## src/rtl/io_pkg.sv

```systemverilog
// ============================================================================
//  Module      : io_pkg
//  Description : Shared widths and I/O address map for the input/output ports.
//  Revision    : 1.0 - initial release
// ============================================================================
`default_nettype none

package io_pkg;

    localparam int IO_DATA_W = 32;
    localparam int IO_SEL_W  = 6;

    // Word selects, i.e. addr[7:2] of byte addresses 0xC0 and 0xC4.
    localparam logic [IO_SEL_W-1:0] IO_IN0_SEL = 6'b110000;
    localparam logic [IO_SEL_W-1:0] IO_IN1_SEL = 6'b110001;

    typedef enum logic [1:0] {
        IO_SRC_NONE  = 2'd0,
        IO_SRC_PORT0 = 2'd1,
        IO_SRC_PORT1 = 2'd2
    } io_src_e;

endpackage : io_pkg

`default_nettype wire

```

## src/rtl/io_input_mux_if.sv

```systemverilog
// ============================================================================
//  Module      : io_input_mux_if
//  Description : Port bundle between the input-port registers and the read mux.
//                addr_hit exists only when IO_INPUT_MUX_HIT_EN is defined.
//  Revision    : 1.0 - initial release
// ============================================================================
`default_nettype none

interface io_input_mux_if #(
    parameter int DATA_W = 32,
    parameter int SEL_W  = 6
);

    logic [DATA_W-1:0] in_reg0;
    logic [DATA_W-1:0] in_reg1;
    logic [SEL_W-1:0]  sel_addr;
    logic [DATA_W-1:0] io_read_data;
`ifdef IO_INPUT_MUX_HIT_EN
    logic              addr_hit;
`endif

    modport master (
        output in_reg0,
        output in_reg1,
        output sel_addr,
`ifdef IO_INPUT_MUX_HIT_EN
        input  addr_hit,
`endif
        input  io_read_data
    );

    modport slave (
        input  in_reg0,
        input  in_reg1,
        input  sel_addr,
`ifdef IO_INPUT_MUX_HIT_EN
        output addr_hit,
`endif
        output io_read_data
    );

endinterface : io_input_mux_if

`default_nettype wire

```

## src/rtl/io_input_mux.sv

```systemverilog
// ============================================================================
//  Module      : io_input_mux
//  Description : Registered read-data selector for the memory-mapped input
//                ports. Optional registered addr_hit via IO_INPUT_MUX_HIT_EN.
//  Revision    : 1.0 - initial release
// ============================================================================
`default_nettype none

module io_input_mux
    import io_pkg::*;
#(
    parameter int                DATA_W    = IO_DATA_W,
    parameter int                SEL_W     = IO_SEL_W,
    parameter logic [SEL_W-1:0]  PORT0_SEL = IO_IN0_SEL,
    parameter logic [SEL_W-1:0]  PORT1_SEL = IO_IN1_SEL
) (
    input  wire logic     io_clk,
    input  wire logic     reset,
    io_input_mux_if.slave bus
);

    io_src_e           src;
    logic [DATA_W-1:0] io_read_data_d;
    logic [DATA_W-1:0] io_read_data_q;

    // Full-width compare; the first matching item wins, so port 0 takes
    // priority if both selects are configured identically. X/Z selects
    // match neither item and fall to the zero default.
    always_comb begin
        src = IO_SRC_NONE;
        case (bus.sel_addr)
            PORT0_SEL: src = IO_SRC_PORT0;
            PORT1_SEL: src = IO_SRC_PORT1;
            default:   src = IO_SRC_NONE;
        endcase
    end

    always_comb begin
        io_read_data_d = '0;
        case (src)
            IO_SRC_PORT0: io_read_data_d = bus.in_reg0;
            IO_SRC_PORT1: io_read_data_d = bus.in_reg1;
            default:      io_read_data_d = '0;
        endcase
    end

    always_ff @(posedge io_clk or posedge reset) begin
        if (reset) begin
            io_read_data_q <= '0;
        end else begin
            io_read_data_q <= io_read_data_d;
        end
    end

    assign bus.io_read_data = io_read_data_q;

`ifdef IO_INPUT_MUX_HIT_EN
    logic addr_hit_d;
    logic addr_hit_q;

    always_comb begin
        addr_hit_d = (src != IO_SRC_NONE);
    end

    always_ff @(posedge io_clk or posedge reset) begin
        if (reset) begin
            addr_hit_q <= 1'b0;
        end else begin
            addr_hit_q <= addr_hit_d;
        end
    end

    assign bus.addr_hit = addr_hit_q;
`endif

endmodule : io_input_mux

`default_nettype wire

```

## src/flat_wrapper.sv

```systemverilog
// flat-port wrapper written by rule: the top's interface ports become plain ports
module io_input_mux_flat import io_pkg::*;
#(
    parameter int                DATA_W    = IO_DATA_W,
    parameter int                SEL_W     = IO_SEL_W,
    parameter logic [SEL_W-1:0]  PORT0_SEL = IO_IN0_SEL,
    parameter logic [SEL_W-1:0]  PORT1_SEL = IO_IN1_SEL
)
  (io_clk, reset, bus_in_reg0, bus_in_reg1, bus_sel_addr, bus_io_read_data);
  io_input_mux_if #(.DATA_W(DATA_W), .SEL_W(SEL_W)) bus_i ();
  input  wire logic io_clk;
  input  wire logic reset;
  input wire logic [$bits(bus_i.in_reg0)-1:0] bus_in_reg0;
  input wire logic [$bits(bus_i.in_reg1)-1:0] bus_in_reg1;
  input wire logic [$bits(bus_i.sel_addr)-1:0] bus_sel_addr;
  output wire logic [$bits(bus_i.io_read_data)-1:0] bus_io_read_data;
  assign bus_i.in_reg0 = bus_in_reg0;
  assign bus_i.in_reg1 = bus_in_reg1;
  assign bus_i.sel_addr = bus_sel_addr;
  assign bus_io_read_data = bus_i.io_read_data;
  io_input_mux #(.DATA_W(DATA_W), .SEL_W(SEL_W), .PORT0_SEL(PORT0_SEL), .PORT1_SEL(PORT1_SEL)) u_core (.io_clk(io_clk), .reset(reset), .bus(bus_i));
endmodule
```

## config.mk

```make
export PLATFORM = asap7
export DESIGN_NAME = io_input_mux_flat
export DESIGN_NICKNAME = d
export VERILOG_FILES = /design/src/rtl/io_pkg.sv /design/src/rtl/io_input_mux_if.sv /design/src/rtl/io_input_mux.sv /design/src/flat_wrapper.sv
export SDC_FILE = /design/constraint.sdc
export NUM_CORES = 1
export LEC_CHECK = 0
export BUFFER_PORTS_ARGS = -buffer_cell BUFx4_ASAP7_75t_R
export CAP_MARGIN = 20
export CORE_MARGIN = 2
export CORE_UTILIZATION = 30
export CORNER = BC
export CTS_CLUSTER_DIAMETER = 15
export DETAILED_ROUTE_END_ITERATION = 6
export PLACE_DENSITY_LB_ADDON = 0.08
export SLEW_MARGIN = 5
export SYNTH_ARGS = -nofsm -noshare
export SYNTH_HDL_FRONTEND = slang
export SYNTH_SLANG_ARGS = --single-unit
```

## constraint.sdc

```tcl
# times in ps, capacitances in fF
create_clock -name io_clk -period 170 [get_ports io_clk]
set_input_delay 17 -clock io_clk [delete_from_list [all_inputs] [get_ports io_clk]]
set_output_delay 17 -clock io_clk [all_outputs]
set_load 2 [all_outputs]
```

# --- Word level (Yosys, flattened, before mapping) ---
# Cells that the tools add are included.
op_classes:
  eq_ne: 4
  muxes: 2
op_table:
  columns: ["op", "count"]
  rows:
  - ["32-bit case mux with 2 select lines", 1]
  - ["6-bit equality test, second input constant", 2]
  - ["2-bit case mux with 2 select lines", 1]
  - ["2-bit by 1-bit equality test with 1-bit output, second input constant", 1]
  - ["2-bit equality test, second input constant", 1]
word_totals:
  regBits: 32
  inputBits: 72
  output_inout_bits: 32
  elab_cells: 7

# --- Depth between registers and ports, before layout ---
# Gate-level depths: netlist of the first run.
depth:
  ltp_word: 4
  ltp_mapped: 5
  mapped_depth_nobuf: 3

# --- Least setup slack after synthesis of the first run ---
# No wires, ideal clock.
synth_path:
  path_type: "input to register"
  startpoint: "in bus_sel_addr[4]"
  endpoint: "reg u_core.io_read_data_q[21], in the netlist u_core.bus.io_read_data[21]"
  setup_ps: 14.7
  t_arrival_ps: 95.8
  required_ps: 155.3
  path_slack_ps: 59.5
  path_stages: 5
  n_path_buf: 2
  path_cell_list: "AND2x4 -> AND3x2 -> BUFx6f -> BUFx12f -> AO22x2"
synth_between:
  elab_chain_cells: 4
  word_cells_on_any_way: 6
  classes_between: "4 x eq/ne; 2 x mux"
synth_rtl:
  columns: ["element", "line", "rtl"]
  rows:
  - ["from (decl)", "flat_wrapper.sv:15", "input wire logic [$bits(bus_i.sel_addr)-1:0] bus_sel_addr;"]
  - ["6-bit equality test", "io_input_mux.sv:31", "case (bus.sel_addr)"]
  - ["2-bit case mux with 2 select lines *", "io_input_mux.sv:31", null]
  - ["2-bit equality test / 2-bit by 1-bit equality test with 1-bit output (equally long branches)", "io_input_mux.sv:40", "case (src)"]
  - ["32-bit case mux with 2 select lines *", "io_input_mux.sv:40", null]
  - ["net u_core.io_read_data_d[21]", "io_input_mux.sv:23", "logic [DATA_W-1:0] io_read_data_d;"]
  - ["to (signal assigned)", "io_input_mux.sv:51", "io_read_data_q <= io_read_data_d;"]
  - ["to (decl)", "io_input_mux.sv:24", "logic [DATA_W-1:0] io_read_data_q;"]
# The timed path passes the listed nets; every way through them passes the cells marked *.

# --- Final worst setup path of the first run ---
layout_path:
  startpoint: "reg u_core.io_read_data_q[19], in the netlist u_core.bus.io_read_data[19]"
  endpoint: "out bus_io_read_data[19]"
layout_rtl:
  columns: ["element", "line", "rtl"]
  rows:
  - ["to (decl)", "flat_wrapper.sv:16", "output wire logic [$bits(bus_i.io_read_data)-1:0] bus_io_read_data;"]
# No word-level cell between the ends.

==> metrics.txt, run 1 <==
largest net degree at the start of global routing 33; Die Height 12.19 microns; Sink Count 32; predominant post-synthesis flop cell DFFASRHQNx1; Post-DP HPWL 472.5 microns; Min Hold Slack 6.897 ps; Post-Route WL 614 microns; average cell area after synthesis 0.1736 sq um; area delta synth->final 87.98%; MaxCap Viol Count 0; Pleak 20.41 nW; final setup margin 48.50 ps; layout cell share with drive strength beyond 1 64.95%; vias in the first global route 1,820; worst path cell trace INVx1 -> BUFx4; Max Buffers Root-to-Sink 2; Worst Path Arrival 105 ps; All-Layer GR Usage 5.159%; cell count after synthesis 116; area of the mapped netlist 20.14 sq um; cell count along the critical path 2; die width 12.19 microns; row count 29; list of most frequent post-synthesis cells INVx1, DFFASRHQNx1, AO22x2; cell taking the most area after synthesis DFFASRHQNx1; grt total ovfl 0; Hold Path Class input pin to flip-flop; H-tree Lvls 2; Root Driver BUFx2; Final Cycle Share 71.47%; PostCTS Resize Cnt 0; VDD IR max 0.003563 V; CORE AREA 63.42 sq um; Filler cells 348; hold_buf cts 58; post-CTS setup buffers 0; IO buf count 103; sequential-to-total area share from yosys stat 60.25%; status complete, no violations; crit path time final 121.5 ps; Crit path max-delay family flip-flops; Via density 4.778; worst endpoint required time 153 ps; NumNets Final 382; Slew HR 74.15%; cts bufs inserted 5; Post-DRT Antenna Nets 0; TritonRoute pass-1 iters 3; startpoint types flip-flop; critical path's largest stage delay 41 ps; setup_tns 0 ps; fin util 59.68%; Crit Path Class flip-flop to primary output; max-slew violation count 0; final setup vio count 0; TritonCTS clock tree built; power density cells 11,700 nW/um^2; # IOs 104; clock-pin slew of the registers on the worst-case setup and hold paths 21 ps; RSZ-0062 raised after global routing no; DRC viols 0; Antenna diodes 0; DR WL/cell 1.664 microns; Distinct cells, synth 14; Worst Tran Pin Value 82.73 ps; starting DRC count in detailed routing 25; initial core utilization 31.75%; CP Buf/Inv Count 2; dpl cell area 32.94 sq um; die area 148.6 sq um; gpl congestion 0.5199; CP endpoint kind primary output; via count 1,763; slowest CP cell DFFASRHQNx1; final instance area 37.85 sq um; Post-synth ARST share 100.0%; top-area cell type share of the netlist area 60.25%; main area contributors after synthesis DFFASRHQNx1, AO22x2, INVx1; most frequent cell after synthesis INVx1; crit path max fanout 1; Max Clock Freq 8.230 GHz; yosys warns 1; number of flip-flops under the largest register name 32; hold path depth 3; final hold violations 0; Setup WS pre-CTS 26.20 ps; Synth Register Bits 32; first-pass GRT wire length 953 microns
[cell families after synthesis]
logic type / synth area share (%)
and+or+nand+nor: 6.227
buffers and inverters: 11.66
AOI/OAI and AO/OA: 21.65
other: 0.2172
DFF: 60.25
[layer usage]
| metal | vias up | wire length [microns] | track usage [%] | part of all wire (%) |
|---|---|---|---|---|
| M7 | - | 0 | 0 | 0 |
| M6 | 0 | 0 | 0 | 0 |
| M5 | 0 | 81 | 3.898 | 13 |
| M4 | 58 | 94 | 4.514 | 15 |
| M3 | 125 | 244 | 8.988 | 40 |
| M2 | 855 | 193 | 8.479 | 31 |
| M1 | 725 | - | - | - |
[power by group]
| group | internal [mW] | leakage [nW] | switching (mW) |
|---|---|---|---|
| combinational | 0.0761 | 16.8 | 0.0347 |
| sequential | 0.160 | 3.20 | 0.000899 |
| clock | 0.0807 | 0.457 | 0.0911 |
[area by class of cell]
| class | instances | area (sq um) | share of cell area (%) |
|---|---|---|---|
| Tie cell | 32 | 1.400 | 3.698 |
| Timing Repair Buffer | 162 | 14.83 | 39.18 |
| Clock buffer | 8 | 0.6853 | 1.810 |
| Sequential cell | 32 | 12.13 | 32.05 |
| Tap cell | 58 | 1.691 | 4.468 |
| Multi-Input combinational cell | 43 | 5.613 | 14.83 |
| Inverter | 34 | 1.502 | 3.968 |
[per-stage QoR]
stage / power (mW) / instances
floorplan: 0.1917 / 147
detailed placement: 0.2586 / 303
CTS: 0.4473 / 369
global placement: 0.2585 / 303
global route: 0.4616 / 369
finish: 0.4430 / 369
[cell usage in the layout, fill, tap and decap left out]
master / count
AND2x2: 7
AND2x4: 1
AND3x2: 2
AO21x1: 3
AO22x1: 9
AO22x2: 20
BUFx2: 65
BUFx3: 1
BUFx4: 103
BUFx8: 1
DFFASRHQNx1: 32
INVx1: 33
INVx2: 1
NOR3x2: 1
TIEHIx1: 32
[worst paths after layout]
| kind | from | endpoint | slack, ps |
|---|---|---|---|
| max in group asynchronous | reset | u_core.bus.io_read_data[22] | 139 |
| hold / removal | bus_in_reg0[11] | u_core.bus.io_read_data[11] | 7 |
| setup / recovery | u_core.bus.io_read_data[19] | bus_io_read_data[19] | 48 |
| min in group asynchronous | reset | u_core.bus.io_read_data[13] | 9 |
Power figures use the tool's default switching activity.
==> run 2, diff against run 1 <==
==> constraint.sdc (replaced) <==
# times in ps, capacitances in fF
create_clock -name io_clk -period 120 [get_ports io_clk]
set_input_delay 12 -clock io_clk [delete_from_list [all_inputs] [get_ports io_clk]]
set_output_delay 12 -clock io_clk [all_outputs]
set_load 2 [all_outputs]
==> run 2 against run 1 <==
- flip-flop and latch count stayed put
- critical path depth stayed put
- sequential share of layout area is 0.92 points lower
- routed wire length is 4.1% lower
- non-clock buffer count is 7 higher
- die area stayed put
- first-iteration DRC count is 52% lower
- sequential power is 42% higher
- via count is 0.51% lower
- global-route usage is 0.17 points lower
==> metrics.txt, run 2 (synthesized netlist as in run 1, its figures left out) <==
Hold Path Class input pin to flip-flop; die area 148.6 sq um (unchanged); CP endpoint kind primary output; starting DRC count in detailed routing 12 (-52%); Sink Count 32 (unchanged); Setup WS pre-CTS 0.3624 ps (-25.84 ps); commonest non-fill, non-tap cell in the layout BUFx4; Post-DP HPWL 492.6 microns (+4.3%); Die Height 12.19 microns (unchanged); Min Hold Slack 2.635 ps (-4.262 ps); worst endpoint required time 108 ps (-45 ps); crit path time final 115.8 ps; MaxCap Viol Count 0 (unchanged); largest net degree at the start of global routing 33 (unchanged); CORE AREA 63.42 sq um (unchanged); DR WL/cell 1.566 microns (-5.9%); row count 29 (unchanged); Reg area 12.13 sq um (unchanged); gpl congestion 0.5239 (+0.77%); final hold violations 0 (unchanged); grt total ovfl 0 (unchanged); crit path max fanout 1 (unchanged); Post-DRT Antenna Nets 0 (unchanged); startpoint types flip-flop; final setup margin 4.242 ps (-44.25 ps); setup_tns 0 ps (unchanged); VDD IR max 0.004376 V (+23%); vias in the first global route 1,883 (+3.5%); Power Total 630.1 uW (+42%); Worst Tran Pin Value 71.06 ps (-11.67 ps); dpl cell area 33.78 sq um (+2.6%); Worst Path Arrival 104 ps (about the same); layout cell share with drive strength beyond 1 65.72% (+0.77 points); Pleak 22.04 nW (+8.0%); Filler cells 345 (-0.86%); via count 1,754 (-0.51%); # IOs 104 (unchanged); Via density 4.665 (-2.4%); DRC viols 0 (unchanged); TritonRoute pass-1 iters 2 (-1); placed cells 310 (+2.3%); H-tree Lvls 2 (unchanged); clock-pin slew of the registers on the worst-case setup and hold paths 21 ps (about the same); number of flip-flops under the largest register name 32 (unchanged); All-Layer GR Usage 4.989% (-0.17 points); Slew HR 77.79% (+3.6 points); RSZ-0062 raised after global routing no; IO buf count 103 (unchanged); NumNets Final 389 (+1.8%); initial core utilization 31.75% (unchanged); Max Buffers Root-to-Sink 2 (unchanged); final setup vio count 0 (unchanged); multi-input logic area 5.613 sq um (unchanged); Final Cycle Share 96.47%; power density cells 16,170 nW/um^2 (+38%); area delta synth->final 93.56%; Root Driver BUFx2; fin util 61.45% (+1.8 points); final instance area 38.97 sq um (+3.0%); leading cell types in the layout, fill and taps excluded BUFx4, BUFx2, INVx1; Antenna diodes 0 (unchanged); die width 12.19 microns (unchanged); Max Clock Freq 8.639 GHz; Final Instance Count excl. Fillers 376 (+1.9%); max-slew violation count 0 (unchanged); Crit Path Class flip-flop to primary output; TritonCTS clock tree built; cts bufs inserted 5 (unchanged); status complete, no violations; Post-Route WL 589 microns (-4.1%); first-pass GRT wire length 932 microns (-2.2%)
==> run 2: critical path, cell delays in order, from the launching register on <==
cell and delay (ps):
DFFASRHQNx1 42, INVx1 7, BUFx4 18
==> run 2: repair_timing <==
action / in CTS / in global routing
hold buffers: 58 / 0
hold endpoints to repair: 29 / 0
resized for setup: 0 / 19
setup endpoints to repair: 0 / 19
setup buffers: 0 / 0
==> run 2: power by group <==
part | internal [mW] | switching, mW | total (mW)
logic | 0.110 | 0.0498 | 0.160
clock network | 0.114 | 0.129 | 0.243
registers | 0.226 | 0.00126 | 0.227
total | 0.450 | 0.180 | 0.630
==> run 2: path summary, 6_finish.rpt <==
kind / startpoint / to / slack, ps / depth (start not counted)
max: u_core.bus.io_read_data[5] / bus_io_read_data[5] / 4 / 2
min: bus_in_reg0[4] / u_core.bus.io_read_data[4] / 3 / 3
max in group asynchronous: reset / u_core.bus.io_read_data[16] / 99 / 3
min in group asynchronous: reset / u_core.bus.io_read_data[13] / 4 / 3
==> run 2: layout make-up <==
cell class	count	area share, %
timing repair buffer	169	40.93
clock buffer	8	1.758
tie	32	3.591
multi-input combinational	43	14.40
sequential	32	31.13
tap	58	4.340
inverter	34	3.853
==> run 2: layer usage <==
| metal | vias up | GRT usage, % | part of all wire (%) | wire length, microns |
|---|---|---|---|---|
| M1 | 740 | - | - | - |
| M2 | 828 | 8.017 | 31 | 185 |
| M3 | 129 | 9.475 | 42 | 246 |
| M4 | 57 | 4.169 | 15 | 88 |
| M5 | 0 | 3.134 | 12 | 68 |
| M6 | 0 | 0 | 0 | 0 |
| M7 | - | 0 | 0 | 0 |
==> run 3, diff against run 2 <==
--- a/config.mk
+++ b/config.mk
@@ -13,6 +13,7 @@
 export CTS_CLUSTER_DIAMETER = 15
 export DETAILED_ROUTE_END_ITERATION = 6
 export PLACE_DENSITY_LB_ADDON = 0.08
+export SETUP_SLACK_MARGIN = 10.0
 export SLEW_MARGIN = 5
 export SYNTH_ARGS = -nofsm -noshare
 export SYNTH_HDL_FRONTEND = slang
==> constraint.sdc (replaced) <==
# times in ps, capacitances in fF
create_clock -name io_clk -period 95 [get_ports io_clk]
set_input_delay 9.5 -clock io_clk [delete_from_list [all_inputs] [get_ports io_clk]]
set_output_delay 9.5 -clock io_clk [all_outputs]
set_load 2 [all_outputs]
==> run 3 against run 2 <==
- the run now ends with negative setup slack unresolved
- die area is the same
- first-iteration DRC count grew 67%
- critical path depth is the same
- via count grew 19%
- core utilization grew 7.4 points
==> metrics.txt, run 3 (synthesized netlist as in run 1, its figures left out) <==
cts bufs inserted 5 (unchanged); Setup WS pre-CTS -22.13 ps (-22.50 ps); failing checks negative setup slack; Final Cycle Share 117.7%; TritonCTS clock tree built; IO buf count 103 (unchanged); beginning of the critical path u_core.bus.io_read_data[16]; number of flip-flops under the largest register name 32 (unchanged); final setup margin -16.82 ps (-21.06 ps); Slew HR 81.73% (+3.9 points); leading cell types in the layout, fill and taps excluded BUFx2, BUFx4, INVx1; CP endpoint kind primary output; Hold Path Class input pin to flip-flop; Power Total 1.004 mW (+59%); Crit Path Class flip-flop to primary output; NumNets Final 448 (+15%); via count 2,088 (+19%); power density cells 22,970 nW/um^2 (+42%); die area 148.6 sq um (unchanged); clock-pin slew of the registers on the worst-case setup and hold paths 22 ps (about the same); layout cell share with drive strength beyond 1 71.09% (+5.4 points); status complete, but fails checks; Worst Tran Pin Value 58.47 ps (-12.59 ps); Post-Route WL 700 microns (+19%); Post-DP HPWL 493.1 microns (+0.10%); MaxCap Viol Count 0 (unchanged); gr busiest metal M3; startpoint types flip-flop; area delta synth->final 117.0%; vias in the first global route 2,177 (+16%); Filler cells 343 (-0.58%); DRC viols 0 (unchanged); initial core utilization 31.75% (unchanged); largest net degree at the start of global routing 30 (-9.1%); gpl congestion 0.5137 (-1.9%); # IOs 104 (unchanged); H-tree Lvls 2 (unchanged); commonest non-fill, non-tap cell in the layout BUFx2; M3 Track Usage GR 12.09% (+2.6 points); post-CTS setup buffers 0 (unchanged); max-slew violation count 0 (unchanged); CORE AREA 63.42 sq um (unchanged); RSZ-0062 raised after global routing yes; Sink Count 32 (unchanged); crit path time final 111.8 ps; final hold violations 0 (unchanged); die width 12.19 microns (unchanged); Via density 4.800 (+2.9%); Die Height 12.19 microns (unchanged); grt total ovfl 0 (unchanged); VDD IR max 0.008810 V (+100%); worst endpoint required time 86 ps (-22 ps); Worst Path Arrival 102 ps (about the same); DR WL/cell 1.609 microns (+2.7%); Antenna diodes 0 (unchanged); Max Buffers Root-to-Sink 2 (unchanged); M2 Track Usage GR 8.921% (+0.90 points); row count 29 (unchanged); Root Driver BUFx2; placed cells 306 (-1.3%); starting DRC count in detailed routing 20 (+8); All-Layer GR Usage 5.685% (+0.70 points); final setup vio count 32 (+32); Post-DRT Antenna Nets 0 (unchanged); first-pass GRT wire length 1.077 mm (+16%); TritonRoute pass-1 iters 2 (unchanged); Pleak 24.07 nW (+9.2%); Max Clock Freq 8.943 GHz; M4 Resource Use GR 2.655% (-1.5 points); Final Instance Count excl. Fillers 435 (+16%); crit path max fanout 1 (unchanged); worst setup path endpoint bus_io_read_data[16]
## run 3: worst min path at each step
stage	startpoint	endpoint	slack, ps	cells past startpoint
floorplan	bus_in_reg0[10]	u_core.bus.io_read_data[10]	11	1
global placement	bus_in_reg0[19]	u_core.bus.io_read_data[19]	29	2
detailed placement	bus_in_reg0[19]	u_core.bus.io_read_data[19]	29	2
CTS	bus_in_reg1[12]	u_core.bus.io_read_data[12]	-12	2
global route	bus_in_reg0[14]	u_core.bus.io_read_data[14]	8	4
finish	bus_in_reg0[10]	u_core.bus.io_read_data[10]	11	4
## run 3: cell type report
type	count	area (sq um)	area share, %
Clock buffer	8	1.006	2.302
Sequential cell	32	12.13	27.76
Tap cell	58	1.691	3.871
Tie cell	32	1.400	3.203
Multi-Input combinational cell	43	5.817	13.31
Inverter	34	1.502	3.437
Timing Repair Buffer	228	20.15	46.11
## run 3: where the power goes
part | internal (mW) | leakage (nW) | switching [mW]
clock network | 0.259 | 0.826 | 0.174
registers | 0.285 | 3.20 | 0.00160
logic | 0.198 | 20.0 | 0.0854
total | 0.742 | 24.1 | 0.261
## run 3: per-layer routing
metal	wire, microns	vias to the layer above
M1	-	857
M2	214	1055
M3	337	113
M4	57	63
M5	90	0
M6	0	0
M7	0	-
## run 3: metrics by stage
step / instance area (sq um) / util, % / setup TNS (ps) / hold slack [ps]
detailed placement: 33.40 / 52.67 / -568.3 / 28.74
floorplan: 21.70 / - / -61.51 / 11.29
CTS: 42.31 / 66.71 / -545.8 / -12.44
global route: 43.70 / 68.90 / -685.1 / 7.542
finish: 43.70 / 68.90 / -498.3 / 10.53
global placement: 33.40 / 52.67 / -554.0 / 28.65
## run 3: worst max-delay path, cell delays in order, from the launching register on
cell and delay (ps):
DFFASRHQNx1 42, INVx1 9, BUFx4f 14
## run 3: timing repair
item                                    in CTS  in global routing
hold buffers                               102                 19
endpoints found under the setup margin      32                 32
gates resized for setup                     32                  0
endpoints found under the hold margin       41                 18
